[config.mk]
export PLATFORM = asap7
export DESIGN_NAME = multicycle_datapath
export DESIGN_NICKNAME = d
export VERILOG_FILES = /design/src/rtl/mc_pkg.sv /design/src/rtl/mc_alu.sv /design/src/rtl/multicycle_datapath.sv
export SDC_FILE = /design/constraint.sdc
export NUM_CORES = 2
export LEC_CHECK = 0
export BUFFER_PORTS_ARGS = -buffer_cell BUFx2_ASAP7_75t_R
export CORE_MARGIN = 1.5
export CORE_UTILIZATION = 60
export CORNER = TC
export DETAILED_ROUTE_END_ITERATION = 8
export GPL_TIMING_DRIVEN = 1
export PLACE_DENSITY = 0.79
export SYNTH_ARGS = -nofsm -noshare
export SYNTH_HDL_FRONTEND = slang
export SYNTH_SLANG_ARGS = --single-unit
[constraint.sdc]
# times in ps, capacitances in fF
create_clock -name clk -period 4130 [get_ports clk]
set_input_delay 413 -clock clk [delete_from_list [all_inputs] [get_ports clk]]
set_output_delay 413 -clock clk [all_outputs]
set_load 0.5 [all_outputs]
[src/rtl/mc_pkg.sv]
// Shared definitions for the multi-cycle datapath: FSM state codes, ALU
// operation codes and immediate-format selectors.
package mc_pkg;

  typedef enum logic [2:0] {
    S_FETCH     = 3'd0,
    S_DECODE    = 3'd1,
    S_EXECUTE   = 3'd2,
    S_MEM       = 3'd3,
    S_WRITEBACK = 3'd4
  } state_t;

  localparam logic [3:0] ALU_ADD  = 4'd0;
  localparam logic [3:0] ALU_SUB  = 4'd1;
  localparam logic [3:0] ALU_AND  = 4'd2;
  localparam logic [3:0] ALU_OR   = 4'd3;
  localparam logic [3:0] ALU_XOR  = 4'd4;
  localparam logic [3:0] ALU_SLL  = 4'd5;
  localparam logic [3:0] ALU_SRL  = 4'd6;
  localparam logic [3:0] ALU_SRA  = 4'd7;
  localparam logic [3:0] ALU_SLT  = 4'd8;
  localparam logic [3:0] ALU_SLTU = 4'd9;

  localparam logic [1:0] IMM_I = 2'd0;
  localparam logic [1:0] IMM_S = 2'd1;
  localparam logic [1:0] IMM_B = 2'd2;
  localparam logic [1:0] IMM_U = 2'd3;

endpackage

[src/rtl/mc_alu.sv]
// Combinational ALU: result plus {N,Z,C,V}. C is carry-out on add and
// not-borrow on sub; V is signed overflow for add/sub only.
module mc_alu
  import mc_pkg::*;
#(
  parameter int XLEN = 32
) (
  input  logic [3:0]      op,
  input  logic [XLEN-1:0] a,
  input  logic [XLEN-1:0] b,
  output logic [XLEN-1:0] result,
  output logic [3:0]      flags
);

  localparam int SW = $clog2(XLEN);

  logic [XLEN:0]   sum, diff;
  logic [SW-1:0]   sh;
  logic            c, v;

  always_comb begin
    sum    = {1'b0, a} + {1'b0, b};
    diff   = {1'b0, a} + {1'b0, ~b} + {{XLEN{1'b0}}, 1'b1};
    sh     = b[SW-1:0];
    result = '0;
    c      = 1'b0;
    v      = 1'b0;
    case (op)
      ALU_ADD: begin
        result = sum[XLEN-1:0];
        c      = sum[XLEN];
        v      = (a[XLEN-1] == b[XLEN-1]) && (sum[XLEN-1] != a[XLEN-1]);
      end
      ALU_SUB: begin
        result = diff[XLEN-1:0];
        c      = diff[XLEN];
        v      = (a[XLEN-1] != b[XLEN-1]) && (diff[XLEN-1] != a[XLEN-1]);
      end
      ALU_AND:  result = a & b;
      ALU_OR:   result = a | b;
      ALU_XOR:  result = a ^ b;
      ALU_SLL:  result = a << sh;
      ALU_SRL:  result = a >> sh;
      ALU_SRA:  result = XLEN'($signed(a) >>> sh);
      ALU_SLT:  result = {{(XLEN-1){1'b0}}, $signed(a) < $signed(b)};
      ALU_SLTU: result = {{(XLEN-1){1'b0}}, a < b};
      default:  result = '0;
    endcase
    flags = {result[XLEN-1], result == '0, c, v};
  end

endmodule

[src/rtl/multicycle_datapath.sv]
// Multi-cycle core datapath: FETCH/DECODE/EXECUTE/MEM/WRITEBACK sequencer,
// register file and immediate generator around mc_alu.
module multicycle_datapath
  import mc_pkg::*;
#(
  parameter int              XLEN     = 32,
  parameter int              NREGS    = 32,
  parameter logic [XLEN-1:0] PC_RESET = '0
) (
  input  logic            clk,
  input  logic            reset,
  output logic [XLEN-1:0] imem_addr,
  input  logic [31:0]     imem_rdata,
  output logic            dmem_req,
  output logic            dmem_we,
  output logic [XLEN-1:0] dmem_addr,
  output logic [XLEN-1:0] dmem_wdata,
  input  logic [XLEN-1:0] dmem_rdata,
  input  logic            dmem_ready,
  input  logic            pcsrc,
  input  logic            alusrc,
  input  logic            mrw,
  input  logic            wb,
  input  logic            regrw,
  input  logic [3:0]      aluop,
  input  logic [1:0]      immgen_ctrl,
  output logic [31:0]     instr,
  output logic [3:0]      status,
  output logic            retire,
  output logic [2:0]      state
);

  localparam int RW = $clog2(NREGS);

  state_t st, st_nxt;

  logic [NREGS-1:0][XLEN-1:0] rf;
  logic [XLEN-1:0] pc, a_q, b_q, imm_q, aluout, mdr;
  logic [XLEN-1:0] imm_w, op2, alu_res, wb_data;
  logic [3:0]      alu_flags, aluop_q;
  logic            pcsrc_q, alusrc_q, mrw_q, wb_q, regrw_q;
  logic [RW-1:0]   rs1, rs2, rd;

  assign rs1 = instr[15 +: RW];
  assign rs2 = instr[20 +: RW];
  assign rd  = instr[7 +: RW];

  // Immediate is built from the instruction register during DECODE.
  always_comb begin
    imm_w = '0;
    case (immgen_ctrl)
      IMM_I: imm_w = XLEN'($signed(instr[31:20]));
      IMM_S: imm_w = XLEN'($signed({instr[31:25], instr[11:7]}));
      IMM_B: imm_w = XLEN'($signed({instr[31], instr[7], instr[30:25], instr[11:8], 1'b0}));
      IMM_U: imm_w = XLEN'($signed({instr[31:12], 12'b0}));
      default: imm_w = '0;
    endcase
  end

  assign op2     = alusrc_q ? imm_q : b_q;
  assign wb_data = wb_q ? aluout : mdr;

  mc_alu #(.XLEN(XLEN)) u_alu (
    .op     (aluop_q),
    .a      (a_q),
    .b      (op2),
    .result (alu_res),
    .flags  (alu_flags)
  );

  always_comb begin
    st_nxt   = st;
    dmem_req = 1'b0;
    retire   = 1'b0;
    case (st)
      S_FETCH:     st_nxt = S_DECODE;
      S_DECODE:    st_nxt = S_EXECUTE;
      S_EXECUTE:   st_nxt = (mrw_q | ~wb_q) ? S_MEM : S_WRITEBACK;
      S_MEM: begin
        dmem_req = 1'b1;
        if (dmem_ready) st_nxt = S_WRITEBACK;
      end
      S_WRITEBACK: begin
        retire = 1'b1;
        st_nxt = S_FETCH;
      end
      default:     st_nxt = S_FETCH;
    endcase
  end

  always_ff @(posedge clk or posedge reset) begin
    if (reset) st <= S_FETCH;
    else       st <= st_nxt;
  end

  always_ff @(posedge clk or posedge reset) begin
    if (reset) begin
      pc       <= PC_RESET;
      instr    <= '0;
      status   <= '0;
      rf       <= '0;
      a_q      <= '0;
      b_q      <= '0;
      imm_q    <= '0;
      aluout   <= '0;
      mdr      <= '0;
      aluop_q  <= '0;
      pcsrc_q  <= 1'b0;
      alusrc_q <= 1'b0;
      mrw_q    <= 1'b0;
      wb_q     <= 1'b0;
      regrw_q  <= 1'b0;
    end else begin
      case (st)
        S_FETCH: instr <= imem_rdata;
        S_DECODE: begin
          a_q      <= rf[rs1];
          b_q      <= rf[rs2];
          imm_q    <= imm_w;
          aluop_q  <= aluop;
          pcsrc_q  <= pcsrc;
          alusrc_q <= alusrc;
          mrw_q    <= mrw;
          wb_q     <= wb;
          regrw_q  <= regrw;
        end
        S_EXECUTE: begin
          aluout <= alu_res;
          status <= alu_flags;
        end
        S_MEM: if (dmem_ready) mdr <= dmem_rdata;
        S_WRITEBACK: begin
          // x0 is never written, so its reset value keeps it reading zero.
          if (regrw_q && rd != '0) rf[rd] <= wb_data;
          pc <= pcsrc_q ? pc + imm_q : pc + XLEN'(4);
        end
        default: ;
      endcase
    end
  end

  assign imem_addr  = pc;
  assign dmem_we    = mrw_q;
  assign dmem_addr  = aluout;
  assign dmem_wdata = b_q;
  assign state      = st;

endmodule

* Word level (Yosys, flattened, before mapping)
Cells that the tools add are included.
** Cells by class
- Add/sub/neg operators :: 5
- Order comparisons :: 6
- Eq/ne operators :: 21
- Shifts and indexed selects :: 3
- Muxes and demuxes :: 19
- Bitwise operators :: 6
- Reductions and logical operators :: 11
** Operators with widths (number)
- 1024-bit bitwise mux :: 1
- 32-bit binary-select mux with 5-bit select :: 2
- 32-bit one-hot mux with 10 select lines :: 1
- 32-bit two-way mux :: 6
- 32-bit demux with 5-bit select :: 1
- 32-bit one-hot mux with 4 select lines :: 1
- 32-bit by 32-bit adder with 33-bit output :: 2
- 32-bit less-than comparator :: 2
- 33-bit by 1-bit adder with 33-bit output, second input constant :: 1
- 32-bit by 3-bit adder with 32-bit output, second input constant :: 1
- 32-bit adder :: 1
- 32-bit bitwise AND :: 1
- 32-bit logical NOT :: 1
- 32-bit inverter :: 1
- 32-bit OR :: 1
- 32-bit by 5-bit << shifter with 32-bit output :: 1
- 32-bit by 5-bit right shift with 32-bit output :: 1
- 32-bit by 5-bit >>> shifter with 32-bit output :: 1
- 32-bit bitwise XOR :: 1
- 5-bit by 6-bit less-than comparator with 1-bit output, second input constant :: 3
- 4-bit by 3-bit equality test with 1-bit output, second input constant :: 4
- 3-bit one-hot mux with 4 select lines :: 1
- 4-bit by 2-bit equality test with 1-bit output, second input constant :: 2
- 4-bit equality test, second input constant :: 2
- 21 further kinds :: 32
** Word-level totals
- Register bits :: 1264
- Input bits :: 78
- Output and inout port bits :: 138
- Word-level logic and storage cells :: 118

* Depth between registers and ports, before layout
- Depth after elaboration :: 7
- Gate-level depth with buffers :: 21
- Mapped depth without buffers :: 19

* Hierarchy
A second synthesis with hierarchy kept.
** Second synthesis, totals
- Cells, all modules :: 10234
- Area total of the unflattened synthesis :: 1300.011 um2
** By module, submodules not included
- multicycle_datapath :: instances 1, cells an instance 8603, area an instance 1129.731 um2, sequential area each 467.027 um2
- mc_alu :: instances 1, cells an instance 1631, area an instance 170.280 um2, sequential area each 0.000 um2

* Worst setup path before layout
Ideal clock, no wire load.
- Kind :: register -> register
- Start :: register alusrc_q
- End :: register status[2]
- Library setup time :: 20.9 ps
- Arrival time :: 733.7 ps
- Data required time :: 4109.1 ps
- Path slack :: 3375.4 ps
- Stages on the path, launching flop included :: 22
- Path buffers :: 6
- Clock period less this slack :: 754.6 ps
- Cell sequence :: DFFASRHQNx1 BUFx2 BUFx2 OAI21x1 INVx1 BUFx2 BUFx2 BUFx2 BUFx2 FAx1 INVx1 MAJx2 MAJx2 OA21x2 OA211x2 OA31x2 XNOR2x2 OA211x2 AND5x1 AND5x1 AND5x1 AO22x1
** Between the ends
- Word-level cells in the longest chain between the ends :: 6
- Elaborated cells on any way between the ends :: 15
- Classes of those cells :: 3 x add/sub; 2 x order compare; 3 x shift; 2 x mux; 4 x bitwise; 1 x reduce/logical
** RTL lines
- from (decl) :: RTL line multicycle_datapath.sv:41 : logic pcsrc_q, alusrc_q, mrw_q, wb_q, regrw_q;
- from (signal assigned) :: RTL line multicycle_datapath.sv:122 : alusrc_q <= alusrc;
- 32-bit two-way mux * :: RTL line multicycle_datapath.sv:60 : assign op2 = alusrc_q ? imm_q : b_q;
- 32-bit inverter :: RTL line mc_alu.sv:23 : diff = {1'b0, a} + {1'b0, ~b} + {{XLEN{1'b0}}, 1'b1};
- 32-bit by 32-bit adder with 33-bit output :: RTL line mc_alu.sv:23
- 33-bit by 1-bit adder with 33-bit output :: RTL line mc_alu.sv:23
- 32-bit one-hot mux with 10 select lines * :: RTL line mc_alu.sv:28 : case (op)
- 32-bit logical NOT * :: RTL line mc_alu.sv:49 : flags = {result[XLEN-1], result == '0, c, v};
- to (signal assigned) :: RTL line multicycle_datapath.sv:129 : status <= alu_flags;
- to (decl) :: RTL line multicycle_datapath.sv:28 : output logic [3:0] status,
Every way passes the cells marked *; elsewhere a longest branch is shown, timed or not.
A chain may end at the register's enable or synchronous reset.

* Worst setup path after layout
Ends and elaborated chain as after synthesis.

==> impl_metrics.toml <==
[pwr]
sw_frac_of_total_pct = 46.0
p_seq_share_pct = 21.2
pwr-share-comb_pct = 66.3
p_leak_nw = 1000
powerDensity_mw_per_mm2 = 1940
power.internal_mw = 1.40
peakVddDrop_v = 0.00135
p_total_mw = 2.59
switching_power_mw = 1.19
p_clk_share_pct = 12.5

[grt]
overflow = 0
grt_max_degree = 153
grt.m4_usage_pct = 8.19
grt_usage_pct = 18.1
grt_pass1_wl_um = 53400
grt_util_m3_pct = 35.5
grt_pass1_vias = 85912
use_m2_pct = 40.8
grt-busiest-layer = "M2"

[timing]
final_max_slew_viol_count = 111
post-route-period-util_pct = 23.4
setup_viol = 0
relSlewSlack_pct = -32.8
fin_hold_ws_ps = 59.8
tns_ps = 0
hold_viol_final = 0
fin_worst_skew_ps = 13.9
fin_crit_ps = 966
tightest_slew_ps = 425
max_freq_mhz = 1040
rsz0062_at_grt = "false"

[yosys]
async_flop_share_pct = 100
synth_flop_cell = "DFFASRHQNx1"
avgSynthCellArea_um2 = 0.128
synth_top_area_share_pct = 36.9
synth_largest_area_cell = "DFFASRHQNx1"
syn-instance-count = 9901
synth_most_common_cell = "AO21x1"
ys_warn_count = 1
synth_seq_cells = 1231
synth_area_leaders = "DFFASRHQNx1 (37%), AO21x1 (12%), OA211x2 (11%)"
synthesis.area_mm2 = 0.00127
ys_types = 44
synth_common_cells = "AO21x1 (1,665), DFFASRHQNx1 (1,231), NOR2x1 (1,189)"
synth_seq_area_share_pct = 36.9

[placed_design]
io_buffers = 215
dp_cells = 10944
gp_congestion = 0.694
place_hpwl_um = 23300

[cts]
clock-root-buffer = "BUFx16f"
clockBufferDepth = 3
cts_resized = 0
htree_num_levels = 3
clock_latency_ps = 106
ctsHoldBuffers = 0
tritoncts = "done"
clkTransAtPathRegs_ps = 20
cts_inserted_buffers = 71
postCtsSetupBuffers = 0
cts.sinks = 1231

[status]
status = "complete, but fails checks"
violations = "slew limit"

[routing]
dr.pass1.iters = 6
viasPerCell = 9.15
num_vias = 101326
drt-initial-drc-count = 3195
wirelength_um = 37400
drtAntennaViolNets = 0
wl_per_cell_um = 3.37
drc = 0

[cells_and_area]
instances_no_fill = 11073
post-route-util_pct = 63.7
area_growth_pct = 5.35
final_nets = 10680
insertedDiodeCount = 0
drive_gt1_share_pct = 24.3

[job]
maxCapViolations = 0

[setup_path]
end_kind = "flop"
crit_required_ps = 4207
crit_path_start_kind = "flop"
worstPathArrival_ps = 1044
worst-path-max-fanout = 82
crit_type = "flop to flop"

[floorplanning]
io_pins = 216
die_h_um = 48.9
core_mm2 = 0.00209
std_cell_rows = 169
initial_core_util_pct = 60.4
die_x_um = 48.9
dieArea_mm2 = 0.00239

[min_path]
min_path_type = "flop to flop"
[cell families (layout without fill, tap and decap cells)]
logic type               Yosys count  after routing  share of synthesized area (%)
AO/OA/AOI/OAI                   3527           3527                           29.7
XOR/XNOR                         160            160                           2.03
adder cells (fa/ha/maj)           96             96                           1.02
buffers and inverters           1676           1195                           8.06
flip-flops                      1231           1231                           36.9
other                              1           1231                        0.00346
AND/OR/NAND/NOR                 3210           3210                           22.4
[flip-flops by register name, indices dropped and copies added, names as in the netlist]
signal,flops
state,3
dmem_we,1
dmem_wdata,32
imem_addr,32
dmem_addr,31
imm_q,32
aluop_q,4
status,4
mdr,32
instr,32
wb_q,1
a_q,32
alusrc_q,1
regrw_q,1
rf,992
pcsrc_q,1
[worst max-delay path: stages, from the launching register on]
cell and delay, ps:
DFFASRHQNx1 61, BUFx6f 47, NAND2x1 47, OAI21x1 18
BUFx6f 54, INVx2 100, MAJx2 60, MAJx2 34
OA211x2 41, OA21x2 35, OA21x2 37, OA21x2 35
OA211x2 35, AOI21x1 27, FAx1 48, OA21x2 31
OA211x2 26, AND4x1 29, AND3x1 34, AND4x1 33
AND5x1 42, AO22x1 23
[stage by stage]
stage,cell area [um^2],setup WS [ps]
CTS,1330,3192
detailed placement,1290,3198
global placement,1290,3207
floorplan,1320,254
finish,1330,3164
global route,1330,3159
[cell type report]
| class | count | area (um^2) |
|---|---|---|
| Inverter | 699 | 30.9 |
| Fill cell | 10701 | 761 |
| Clock inverter | 19 | 3.31 |
| Tie cell | 1231 | 53.8 |
| Sequential cell | 1231 | 467 |
| Multi-Input combinational cell | 6993 | 697 |
| Clock buffer | 106 | 34.9 |
| Timing Repair Buffer | 371 | 34.4 |
| Tap cell | 423 | 12.3 |
[layout by cell type (no fill, tap or decap), types with 18 or more instances in the layout]
master | Yosys | final
AOI211x1 | 47 | 47
OA21x2 | 308 | 308
OA211x2 | 1143 | 1143
OAI21x1 | 57 | 57
AO32x1 | 22 | 22
DFFASRHQNx1 | 1231 | 1231
AOI21x1 | 62 | 62
BUFx6f | 0 | 43
BUFx2 | 971 | 232
XOR2x2 | 25 | 25
INVx1 | 699 | 687
AO221x1 | 18 | 18
BUFx3 | 2 | 99
OAI22x1 | 69 | 69
BUFx24 | 0 | 67
BUFx10 | 0 | 18
NOR2x1 | 1189 | 1189
TIEHIx1 | 1 | 1231
AO211x2 | 63 | 63
NAND2x1 | 1029 | 1029
OR3x1 | 495 | 495
OR2x2 | 102 | 102
AO21x1 | 1665 | 1664
AND3x1 | 119 | 119
AND4x1 | 31 | 31
MAJx2 | 92 | 92
AND2x2 | 176 | 176
OR4x1 | 45 | 45
XNOR2x2 | 135 | 135
[routing by layer]
metal / up-vias / wire, um
M1: 34182 / -
M2: 55075 / 10400
M3: 11041 / 17500
M4: 969 / 7900
M5: 49 / 1400
M6: 10 / 76
M7: - / 38
[path summary, 6_finish.rpt]
path | cells past startpoint | slack [ps] | start | to
worst max register to register | 21 | 3164 | alusrc_q | status[2]
min in group asynchronous | 2 | 318 | reset | imem_addr[20]
worst min register to register | 1 | 60 | status[1] | status[1]
worst min-delay path | 1 | 60 | status[1] | status[1]
worst max-delay path | 21 | 3164 | alusrc_q | status[2]
max in group asynchronous | 6 | 3219 | reset | rf[235]
[power groups by stage]
| stage | clock (mW) | sequential [mW] | combinational (mW) |
|---|---|---|---|
| after floorplan | 0 | 0.516 | 1.49 |
| after global placement | 0 | 0.550 | 1.65 |
| after detailed placement | 0 | 0.552 | 1.66 |
| after CTS | 0.323 | 0.546 | 1.67 |
| after global routing | 0.333 | 0.554 | 1.75 |
| final | 0.324 | 0.549 | 1.72 |
Power figures use the tool's default switching activity.
